$ cat src/rtl/uart_frame_loader_pkg.sv
// Shared constants and types for the UART image-packet framing stage.
// Sync bytes, FSM encoding, error codes and the slot address helper.
package uart_frame_loader_pkg;

    localparam logic [7:0] SYNC0 = 8'hA5;
    localparam logic [7:0] SYNC1 = 8'h5A;

    typedef enum logic [2:0] {
        ST_IDLE,
        ST_SYNC2,
        ST_SLOT,
        ST_DATA,
        ST_CHECK
    } state_t;

    localparam logic [1:0] ERR_NONE    = 2'd0;
    localparam logic [1:0] ERR_TIMEOUT = 2'd1;
    localparam logic [1:0] ERR_SLOT    = 2'd2;
    localparam logic [1:0] ERR_SUM     = 2'd3;

    function automatic logic [22:0] slot_addr(
        input logic [22:0] base,
        input logic [22:0] stride,
        input logic [7:0]  slot
    );
        return base + stride * {15'd0, slot};
    endfunction

endpackage

$ cat src/rtl/uart_frame_loader_timeout.sv
// Inter-byte idle watchdog for the framing stage.
// Counts idle cycles while not cleared; expire pulses on the last one.
module frame_byte_timeout #(
    parameter int TIMEOUT_CYC = 2_500_000
) (
    input  logic clk,
    input  logic rst_n,
    input  logic clr,
    output logic expire
);

    localparam int CNT_W = (TIMEOUT_CYC > 1) ? $clog2(TIMEOUT_CYC) : 1;
    localparam logic [CNT_W-1:0] CNT_LAST = CNT_W'(TIMEOUT_CYC - 1);

    logic [CNT_W-1:0] idle_cnt;

    // A byte arriving on the final cycle clears the count, so it wins.
    assign expire = !clr && (idle_cnt == CNT_LAST);

    // Idle cycle counter, restarted by every byte and while parked in IDLE
    always_ff @(posedge clk) begin
        if (!rst_n) begin
            idle_cnt <= '0;
        end else if (clr || expire) begin
            idle_cnt <= '0;
        end else begin
            idle_cnt <= idle_cnt + 1'b1;
        end
    end

endmodule

$ cat src/rtl/uart_frame_loader.sv
// Parses A5 5A <slot> <pixels> <sum> packets from uart_rx into SDRAM WR1.
// Loads the slot base address, streams pixels, and tracks per-slot validity.
module uart_frame_loader
    import uart_frame_loader_pkg::*;
#(
    parameter int          PIXELS      = 307200,
    parameter int          SLOTS       = 4,
    parameter logic [22:0] BASE_ADDR   = 23'h100000,
    parameter logic [22:0] SLOT_STRIDE = 23'h04B000,
    parameter int          TIMEOUT_CYC = 2_500_000
) (
    input  logic             iCLK,
    input  logic             iRST_N,
    input  logic [7:0]       iRX_DATA,
    input  logic             iRX_FLAG,
    input  logic             iENABLE,
    output logic [15:0]      oWR_DATA,
    output logic             oWR_EN,
    output logic             oLOAD,
    output logic [22:0]      oWR_ADDR,
    output logic             oBUSY,
    output logic             oDONE,
    output logic             oERR,
    output logic [1:0]       oERR_CODE,
    output logic [SLOTS-1:0] oSLOT_VALID
);

    localparam int PIX_W  = (PIXELS > 1) ? $clog2(PIXELS) : 1;
    localparam int SLOT_W = (SLOTS > 1) ? $clog2(SLOTS) : 1;
    localparam logic [PIX_W-1:0] PIX_LAST = PIX_W'(PIXELS - 1);
    localparam logic [31:0]      SLOT_LIM = 32'(SLOTS);

    state_t            state;
    logic [PIX_W-1:0]  pix_cnt;
    logic [7:0]        sum;
    logic [SLOT_W-1:0] slot_q;
    logic              tmo_clr;
    logic              tmo_expire;

    assign tmo_clr = iRX_FLAG || (state == ST_IDLE);

    frame_byte_timeout #(
        .TIMEOUT_CYC(TIMEOUT_CYC)
    ) u_timeout (
        .clk   (iCLK),
        .rst_n (iRST_N),
        .clr   (tmo_clr),
        .expire(tmo_expire)
    );

    // Packet FSM; every output is registered and pulses default low
    always_ff @(posedge iCLK) begin
        if (!iRST_N) begin
            state       <= ST_IDLE;
            pix_cnt     <= '0;
            sum         <= '0;
            slot_q      <= '0;
            oWR_DATA    <= '0;
            oWR_EN      <= 1'b0;
            oLOAD       <= 1'b0;
            oWR_ADDR    <= BASE_ADDR;
            oBUSY       <= 1'b0;
            oDONE       <= 1'b0;
            oERR        <= 1'b0;
            oERR_CODE   <= ERR_NONE;
            oSLOT_VALID <= '0;
        end else begin
            oWR_EN <= 1'b0;
            oLOAD  <= 1'b0;
            oDONE  <= 1'b0;
            oERR   <= 1'b0;
            if (iRX_FLAG) begin
                unique case (state)
                    ST_IDLE: begin
                        if (iRX_DATA == SYNC0 && iENABLE) begin
                            state     <= ST_SYNC2;
                            oBUSY     <= 1'b1;
                            oERR_CODE <= ERR_NONE;
                        end
                    end
                    ST_SYNC2: begin
                        if (iRX_DATA == SYNC1) begin
                            state <= ST_SLOT;
                        end else if (iRX_DATA != SYNC0) begin
                            state <= ST_IDLE;
                            oBUSY <= 1'b0;
                        end
                    end
                    ST_SLOT: begin
                        if ({24'd0, iRX_DATA} < SLOT_LIM) begin
                            state    <= ST_DATA;
                            slot_q   <= iRX_DATA[SLOT_W-1:0];
                            oLOAD    <= 1'b1;
                            oWR_ADDR <= slot_addr(BASE_ADDR,
                                                  SLOT_STRIDE,
                                                  iRX_DATA);
                            oSLOT_VALID[iRX_DATA[SLOT_W-1:0]] <= 1'b0;
                            pix_cnt  <= '0;
                            sum      <= '0;
                        end else begin
                            state     <= ST_IDLE;
                            oBUSY     <= 1'b0;
                            oERR      <= 1'b1;
                            oERR_CODE <= ERR_SLOT;
                        end
                    end
                    ST_DATA: begin
                        oWR_EN   <= 1'b1;
                        oWR_DATA <= {8'h00, iRX_DATA};
                        sum      <= sum + iRX_DATA;
                        pix_cnt  <= pix_cnt + 1'b1;
                        if (pix_cnt == PIX_LAST) begin
                            state <= ST_CHECK;
                        end
                    end
                    ST_CHECK: begin
                        state <= ST_IDLE;
                        oBUSY <= 1'b0;
                        if (iRX_DATA == sum) begin
                            oDONE               <= 1'b1;
                            oSLOT_VALID[slot_q] <= 1'b1;
                        end else begin
                            oERR      <= 1'b1;
                            oERR_CODE <= ERR_SUM;
                        end
                    end
                    default: begin
                        state <= ST_IDLE;
                        oBUSY <= 1'b0;
                    end
                endcase
            end else if (tmo_expire) begin
                state     <= ST_IDLE;
                oBUSY     <= 1'b0;
                oERR      <= 1'b1;
                oERR_CODE <= ERR_TIMEOUT;
            end
        end
    end

endmodule

$ cat config.mk
export PLATFORM = ihp-sg13g2
export DESIGN_NAME = uart_frame_loader
export DESIGN_NICKNAME = d
export VERILOG_FILES = /design/src/rtl/uart_frame_loader_pkg.sv /design/src/rtl/uart_frame_loader_timeout.sv /design/src/rtl/uart_frame_loader.sv
export SDC_FILE = /design/constraint.sdc
export NUM_CORES = 1
export LEC_CHECK = 0
export BUFFER_PORTS_ARGS = -buffer_cell sg13g2_buf_2
export CAP_MARGIN = 0
export CORE_MARGIN = 24
export CORE_UTILIZATION = 35
export DETAILED_ROUTE_END_ITERATION = 6
export GPL_TIMING_DRIVEN = 0
export PLACE_DENSITY = 0.59
export SLEW_MARGIN = 0
export SYNTH_ARGS = -nofsm -noshare
export SYNTH_HDL_FRONTEND = slang
export SYNTH_SLANG_ARGS = --single-unit
$ cat constraint.sdc
create_clock -name iCLK -period 3.6 [get_ports iCLK]
set_input_delay 0.72 -clock iCLK [delete_from_list [all_inputs] [get_ports iCLK]]
set_output_delay 0.72 -clock iCLK [all_outputs]
set_load 0.02 [all_outputs]
==> results.txt, run 1 <==
run status = finished, violations left
failing checks = fanout limit
FF-to-FF path depth = 11
number of fill cells = 1,443
die area = 0.04115 sq mm
area of the multi-input gates = 0.003667 sq mm
cts repair resizes = 0
core area = 0.02337 sq mm
vias per cell = 5.302
slowest stage delay, CP = 0.19 ns
CP startpoint kind = input port
post-synth top area cell = dfrbpq_1
max-fanout violation count = 1
Fmax = 464.5 MHz
Reg power frac = 53.7%
fin. max-slew vios = 0
FF-to-FF End = pix_cnt[18]
Pleak = 0.8492 uW
# IOs = 62
Synth Warn # = 1
port bufs = 37
final WL = 16.03 mm
worst hold path class = flip-flop to flip-flop
critical path cell sequence = buf_2, buf_1, nor2_1, nand2_1, or3_1, buf_1, nand2_1, buf_2, buf_1, buf_2, buf_1, nor2_1
Max VDD drop = 0.003981 V
Worst Setup EP = pix_cnt[11]
Worst path slowest cell = nand2_1
dpl cells = 696
Power Internal = 1952 uW
hold path depth = 1
CTS tree = done
Mean Syn Cell Area = 15.69 sq um
FF+latch count, synth = 83
worst reg-to-reg setup slack = 1.94 ns
Tmin final = 2.153 ns
WP depth = 12
Starting Density = 35.92%
CP arrival = 2.33 ns
Root Buffer = buf_8
Post-CTS Hold Buffers = 0
Comb pwr share = 3.8%
Final GP Congestion = 0.4944
Netlist cell types = 39
critical path peak fanout = 8
Req. time, crit path = 3.77 ns
drt first pass iters = 4
Cell Area, Synth = 0.008393 sq mm
sequential area share after synthesis = 48.45%
fin crit share = 59.80%
CTS sink cnt = 83
Switching Share = 16.08%
CP Buf/Inv Count = 7
CP startpoint = iRX_DATA[6]
Slew @ Worst Pin = 0.2933 ns
H-tree lvl count = 4
Final Skew = 0.003679 ns
routed wl Metal3 = 7.006 mm
All-Layer GR Usage = 5.358%
Critical Path End Type = flip-flop
layout cell share with drive strength beyond 1 = 11.57%
GRT overflow = 0
Final setup viols = 0
WL Metal4 = 253 um
Max Used Layer = Metal4
Clk network pwr share = 42.5%
Metal2 Routed Length = 8.768 mm
vias in the first global route = 3,960
Routed WL per cell = 22.08 um
final net count = 727
register area = 0.004066 sq mm
Worst-Skew Late Latency = 0.30 ns
TAP cells = 0
Starting DRT DRC Count = 166
Hold Slack = 0.2783 ns
pwr dens = 222.7 mW/mm^2
number of diodes = 0
Post-CTS Setup Inserts = 0
CP Class = input port to flip-flop
Critical Path Most Common Cell = buf_1
TNS Setup = 0 ns
first-pass GRT wire length = 25.70 mm
final routed DRC violation total = 0
post-route insts no fill = 726
Vias = 3,849
Synth-to-Final Area Change = 24.49%
RSZ-0062 raised after global routing = false
Max Buffers Root-to-Sink = 2
clk slew on worst S/H paths = 0.03 ns
most frequent cells in the layout = dfrbpq_1 (83), tiehi (83), nor2_1 (72)
family with the most delay on the worst path = buffers and inverters
Yosys top cell area share = 48.45%
pin count of the biggest net entering global routing = 17
Detail Route Antenna Nets = 0
top area cells in the synthesized netlist = dfrbpq_1 (48%), nor2_1 (6.2%), xnor2_1 (5.4%)
Critical R2R Launch = state[1]
Die Ht = 202.9 um
Die Width = 202.9 um
total net switching power = 374.2 uW
Slew headroom = 88.30%
Power Total = 2327 uW
dpl hpwl = 12.74 mm
initial antenna violation count = 0
Site Rows = 40
CTS Buf Count = 17
Mapped Cells = 535
max_cap viols = 0
Hold Fails Final Rpt = 0
final core utilization = 44.71%
[power by group through the flow]
| stage | Clock, uW | Combinational [uW] | Sequential (uW) |
|---|---|---|---|
| finish | 988 | 88.5 | 1250 |
| global route | 1050 | 98.8 | 1250 |
| CTS | 1010 | 84.6 | 1250 |
| detailed placement | 0 | 84.3 | 1260 |
| global placement | 0 | 78.9 | 1260 |
| floorplan | 0 | 61.6 | 1260 |
[worst min path at each step]
| stage | start | end | slack [ns] |
|---|---|---|---|
| final | oWR_ADDR[22] | oWR_ADDR[22] | 0.28 |
| after global placement | oWR_ADDR[21] | oWR_ADDR[21] | 0.27 |
| after detailed placement | oWR_ADDR[22] | oWR_ADDR[22] | 0.27 |
| after CTS | oWR_ADDR[22] | oWR_ADDR[22] | 0.28 |
| after global routing | oWR_ADDR[21] | oWR_ADDR[21] | 0.30 |
| after floorplan | pix_cnt[9] | pix_cnt[9] | 0.28 |
[kinds of logic (layout without fill, tap and decap cells)]
group	count (synthesis)	count (layout)	share of synthesized area, %
buffers and inverters	80	170	7.696
DFF	83	83	48.45
other	2	103	0.1729
and+or+nand+nor	247	247	25.88
muxes	2	2	0.4324
AOI/OAI and AO/OA	69	69	8.384
xor gates and xnor gates	52	52	8.993
[worst register-to-register path, stage delays in order, from the launching register on]
cell	delay [ns]
dfrbpq_1	0.19
buf_8	0.09
nand3b_1	0.08
buf_1	0.12
or2_1	0.12
a21oi_1	0.12
buf_2	0.12
buf_1	0.17
and4_1	0.24
nand3_1	0.11
xor2_1	0.12
nor2_1	0.06
[per-layer routing]
metal   GRT usage (%)  vias to the layer above
Metal5              0                        -
Metal4        0.07424                        0
Metal3          8.519                       47
Metal2          13.36                     1701
Metal1              -                     2101
[final cells by class]
| class | instances | share of cell area (%) |
|---|---|---|
| clock buffers | 17 | 7.171 |
| multi-input cells | 370 | 35.09 |
| inverters | 20 | 1.059 |
| clock inverters | 13 | 0.6772 |
| repair buffers | 60 | 4.810 |
| tie cells | 103 | 7.154 |
| flip-flops and latches | 83 | 38.91 |
| plain buffers | 60 | 5.122 |
[cells in the mapped netlist]
cell type  count
a21oi_1       35
nor2b_1        7
nor2_2         1
or2_1          8
buf_2         11
and3_1         4
tiehi          1
o21ai_1       12
nand2_2        1
nor2_1        72
dfrbpq_1      83
nor4_2         1
and2_2         1
inv_2          1
nand2_1       60
or4_1          3
nor4_1         7
a221oi_1       8
or3_1          2
buf_8          4
tielo          1
mux2_1         2
buf_4          2
and4_2         2
nand4_1       13
inv_1         19
a22oi_1        9
nor3_1        12
nand3b_1       1
buf_1         43
xor2_1        21
a21o_1         5
xnor2_1       31
nor3_2         4
and2_1         9
nand3_1       23
and4_1         5
or2_2          2
nand2b_1       9
[through the flow]
step	setup WS, ns	cell area, sq um
floorplan	1.734	9126
global placement	1.425	9462
detailed placement	1.137	9629
CTS	1.442	10450
global route	1.261	10450
finish	1.447	10450
[state kept, by name (all words and copies together) (netlist names)]
name                flops
oBUSY                   1
oDONE                   1
oERR                    1
oERR_CODE               2
oLOAD                   1
oSLOT_VALID             4
oWR_ADDR               10
oWR_DATA                8
oWR_EN                  1
pix_cnt                19
slot_q                  2
state                   3
sum                     8
u_timeout.idle_cnt     22
No activity file was read; power rests on OpenSTA's default activity.
==> run 2: changes to the inputs <==
==> constraint.sdc (replaced) <==
create_clock -name iCLK -period 2 [get_ports iCLK]
set_input_delay 0.4 -clock iCLK [delete_from_list [all_inputs] [get_ports iCLK]]
set_output_delay 0.4 -clock iCLK [all_outputs]
set_load 0.02 [all_outputs]
==> results.txt, run 2 (same netlist as run 1, synthesis figures left out) <==
run status = finished, violations left
failing checks = fanout limit
pin count of the biggest net entering global routing = 17
Final Skew = 0.003675 ns
max_cap viols = 0
Starting DRT DRC Count = 166
Critical R2R Launch = state[1]
clk slew on worst S/H paths = 0.03 ns
Final GP Congestion = 0.4944
CTS sink cnt = 83
Detail Route Antenna Nets = 0
top register by number of flip-flops = u_timeout.idle_cnt
dpl hpwl = 12.74 mm
Slew headroom = 88.30%
worst hold path class = input port to flip-flop
vias per cell = 5.325
port bufs = 37
H-tree lvl count = 4
layout cell share with drive strength beyond 1 = 11.71%
Die Width = 202.9 um
Routed WL per cell = 22.13 um
Max Buffers Root-to-Sink = 2
core area = 0.02337 sq mm
Pleak = 0.8492 uW
Req. time, crit path = 2.17 ns
number of fill cells = 1,442
fin crit share = 88.77%
Power Total = 4189 uW
CP Class = input port to flip-flop
Final setup viols = 0
final core utilization = 44.73%
Hold Fails Final Rpt = 0
min-delay src = iRX_FLAG
initial antenna violation count = 0
max reg flops = 22
Die Ht = 202.9 um
TAP cells = 0
CP startpoint = iRX_DATA[6]
CTS Buf Count = 17
critical path peak fanout = 8
Post-CTS Setup Inserts = 0
CTS tree = done
most frequent cells in the layout = dfrbpq_1 (83), tiehi (83), nor2_1 (72)
Worst-Skew Late Latency = 0.30 ns
dpl cells = 696
# IOs = 62
GRT overflow = 0
final routed DRC violation total = 0
Tmin final = 1.775 ns
Hold Slack = 0.2347 ns
Starting Density = 35.92%
CP startpoint kind = input port
max-fanout violation count = 1
final instance area = 0.01045 sq mm
Root Buffer = buf_8
die area = 0.04115 sq mm
top flop regs = u_timeout.idle_cnt (22), pix_cnt (19), oWR_ADDR (10)
Max VDD drop = 0.007165 V
pwr dens = 400.8 mW/mm^2
fin. max-slew vios = 0
All-Layer GR Usage = 5.358%
RSZ-0062 raised after global routing = false
post-route insts no fill = 726
CP arrival = 1.95 ns
vias in the first global route = 3,960
number of diodes = 0
first-pass GRT wire length = 25.70 mm
Cell Area, Placed = 0.009629 sq mm
Fmax = 563.3 MHz
Vias = 3,866
drt first pass iters = 4
Slew @ Worst Pin = 0.2933 ns
Site Rows = 40
final WL = 16.07 mm
final net count = 727
Critical Path End Type = flip-flop
worst reg-to-reg setup slack = 0.34 ns
Synth-to-Final Area Change = 24.54%
==> run 2: power by group <==
group	internal [uW]	total [uW]	switching, uW
sequential	2250	2250	1.70
clock	1220	1780	562
combinational	49.0	160	111
total	3510	4190	674
==> run 2: area by class of cell <==
class,instances,area [sq um],area share (%)
Sequential cell,83,4066,38.90
Clock buffer,17,749.3,7.169
Inverter,20,110.7,1.059
Buffer,60,535.2,5.121
Clock inverter,13,70.76,0.6770
Timing Repair Buffer,60,502.6,4.808
Multi-Input combinational cell,370,3671,35.12
Tie cell,103,747.5,7.152
==> run 2: metrics by stage <==
step,setup TNS (ns),setup WS (ns)
3_5_place_dp,-1.112,-0.1428
6_report,0,0.2247
5_1_grt,0,0.04482
4_1_cts,0,0.1624
3_3_place_gp,0,0.1454
2_1_floorplan,0,0.4537
==> run 2: repair_timing <==
| item | CTS | global route |
|---|---|---|
| endpoints found under the setup margin | 0 | 8 |
| hold endpoints to repair | 0 | 0 |
| resized for setup | 0 | 1 |
| hold buffers | 0 | 0 |
==> run 2: metal layers <==
layer | vias to the layer above | GRT usage (%) | wire length [um] | part of all wire (%)
Metal5 | - | 0 | 0 | 0
Metal4 | 0 | 0.07424 | 238 | 1.5
Metal3 | 44 | 8.519 | 7039 | 44
Metal2 | 1722 | 13.36 | 8790 | 55
Metal1 | 2100 | - | - | -
==> run 2: worst paths after layout <==
check,to,cells after the start
setup / recovery,pix_cnt[11],12
hold / removal,u_timeout.idle_cnt[4],2
setup reg to reg,pix_cnt[18],11
hold reg to reg,oWR_ADDR[22],1
==> run 2: worst max-delay path, cell delays in order <==
cell and delay (ns):
buf_2 0.07, buf_1 0.16, nor2_1 0.15, nand2_2 0.13
or3_1 0.17, buf_1 0.17, nand2_1 0.07, buf_2 0.10
buf_1 0.16, buf_2 0.13, buf_1 0.16, nor2_1 0.07
==> run 3: changes to the inputs <==
--- a/config.mk
+++ b/config.mk
@@ -7,7 +7,7 @@
 export LEC_CHECK = 0
 export BUFFER_PORTS_ARGS = -buffer_cell sg13g2_buf_2
 export CAP_MARGIN = 0
-export CORE_MARGIN = 24
+export CORE_MARGIN = 20
 export CORE_UTILIZATION = 35
 export DETAILED_ROUTE_END_ITERATION = 6
 export GPL_TIMING_DRIVEN = 0
==> results.txt, run 3 (same netlist as run 1, synthesis figures left out) <==
run status = finished, violations left
failing checks = fanout limit
GRT overflow = 0
CP Class = input port to flip-flop
CP startpoint = iRX_DATA[6]
Post-CTS Setup Inserts = 0
Die Ht = 194.9 um
Final GP Congestion = 0.5146
CTS tree = done
most frequent cells in the layout = dfrbpq_1 (83), tiehi (83), nor2_1 (72)
worst reg-to-reg setup slack = 0.32 ns
Hold Slack = 0.2329 ns
FF-to-FF End = pix_cnt[18]
vias in the first global route = 4,136
Max VDD drop = 0.01020 V
worst hold path class = input port to flip-flop
Worst-Skew Late Latency = 0.30 ns
initial antenna violation count = 0
final net count = 727
Pleak = 0.8555 uW
final WL = 15.59 mm
layout cell share with drive strength beyond 1 = 11.57%
fin crit share = 92.19%
Post-Place Worst Slack = -0.1829 ns
Detail Route Antenna Nets = 0
max reg flops = 22
core area = 0.02337 sq mm
dpl hpwl = 12.25 mm
first-pass GRT wire length = 25.61 mm
Worst Setup EP = pix_cnt[12]
Fmax = 542.4 MHz
min-delay src = iRX_FLAG
clk slew on worst S/H paths = 0.03 ns
H-tree lvl count = 4
Starting Density = 35.92%
Synth-to-Final Area Change = 24.49%
cts repair resizes = 0
max_cap viols = 0
critical path peak fanout = 8
Critical R2R Launch = state[1]
RSZ-0062 raised after global routing = false
Hold Fails Final Rpt = 0
max-fanout violation count = 1
# IOs = 62
TNS Setup = 0 ns
WL Metal4 = 260 um
Root Buffer = buf_8
vias per cell = 5.369
CP arrival = 2.01 ns
final routed DRC violation total = 0
number of diodes = 0
Final Skew = 0.006665 ns
Critical Path End Type = flip-flop
Vias = 3,898
top flop regs = u_timeout.idle_cnt (22), pix_cnt (19), oWR_ADDR (10)
Die Width = 194.9 um
fin. max-slew vios = 0
Slew @ Worst Pin = 0.2609 ns
All-Layer GR Usage = 5.731%
top register by number of flip-flops = u_timeout.idle_cnt
FF-to-FF path depth = 11
Starting DRT DRC Count = 186
Req. time, crit path = 2.17 ns
pin count of the biggest net entering global routing = 17
Site Rows = 40
TAP cells = 0
port bufs = 37
Max Buffers Root-to-Sink = 2
pwr dens = 401.5 mW/mm^2
Tmin final = 1.844 ns
final core utilization = 44.71%
drt first pass iters = 4
Slew headroom = 89.60%
CTS Buf Count = 17
CP startpoint kind = input port
setup ws final = 0.1562 ns
CTS sink cnt = 83
die area = 0.03797 sq mm
routed wl Metal3 = 6.944 mm
Metal2 Routed Length = 8.382 mm
Post-CTS Hold Buffers = 0
Final setup viols = 0
Routed WL per cell = 21.47 um
[run 3: changes by cell type in the layout (fill, tap and decap cells not counted)]
cell,delta
nand2_1,+1
nand2_2,-1
[run 3: where the power goes]
| part | total [uW] | internal (uW) | switching, uW |
|---|---|---|---|
| clock network | 1790 | 1220 | 572 |
| logic | 156 | 49.0 | 107 |
| registers | 2250 | 2250 | 1.58 |
| total | 4200 | 3510 | 681 |
[run 3: layout make-up]
type,instances,area [sq um]
fill,1412,12920
clock buffer,17,749.3
multi-input combinational,370,3667
clock inverter,13,70.76
sequential,83,4066
tie,103,747.5
buffer,60,535.2
inverter,20,110.7
timing repair buffer,60,502.6
[run 3: how the worst min path moves through the flow]
stage                                  to  slack (ns)  cells past startpoint
finish              u_timeout.idle_cnt[4]        0.23                      2
detailed placement           oWR_ADDR[21]        0.27                      1
global route        u_timeout.idle_cnt[4]        0.21                      2
CTS                 u_timeout.idle_cnt[4]        0.21                      2
global placement             oWR_ADDR[21]        0.27                      1
floorplan                      pix_cnt[9]        0.28                      2
[run 3: routing by layer]
layer | track usage, % | part of all wire (%)
Metal5 | 0 | 0
Metal2 | 14.25 | 54
Metal3 | 9.232 | 45
Metal4 | 0 | 1.7
[run 3: stage by stage]
step,area (sq um),total power (uW),instances
after floorplan,9126,2383,636
after CTS,10450,4230,726
after detailed placement,9629,2423,696
after global routing,10450,4313,726
after global placement,9462,2414,673
final,10450,4195,726
[run 3: worst max-delay path: stages]
cell and delay (ns):
buf_2 0.07, buf_1 0.16, nor2_1 0.13, nand2_1 0.20, or3_1 0.18, buf_1 0.17, nand2_1 0.08, buf_2 0.09
buf_1 0.16, buf_2 0.13, buf_1 0.16, nor2_1 0.07
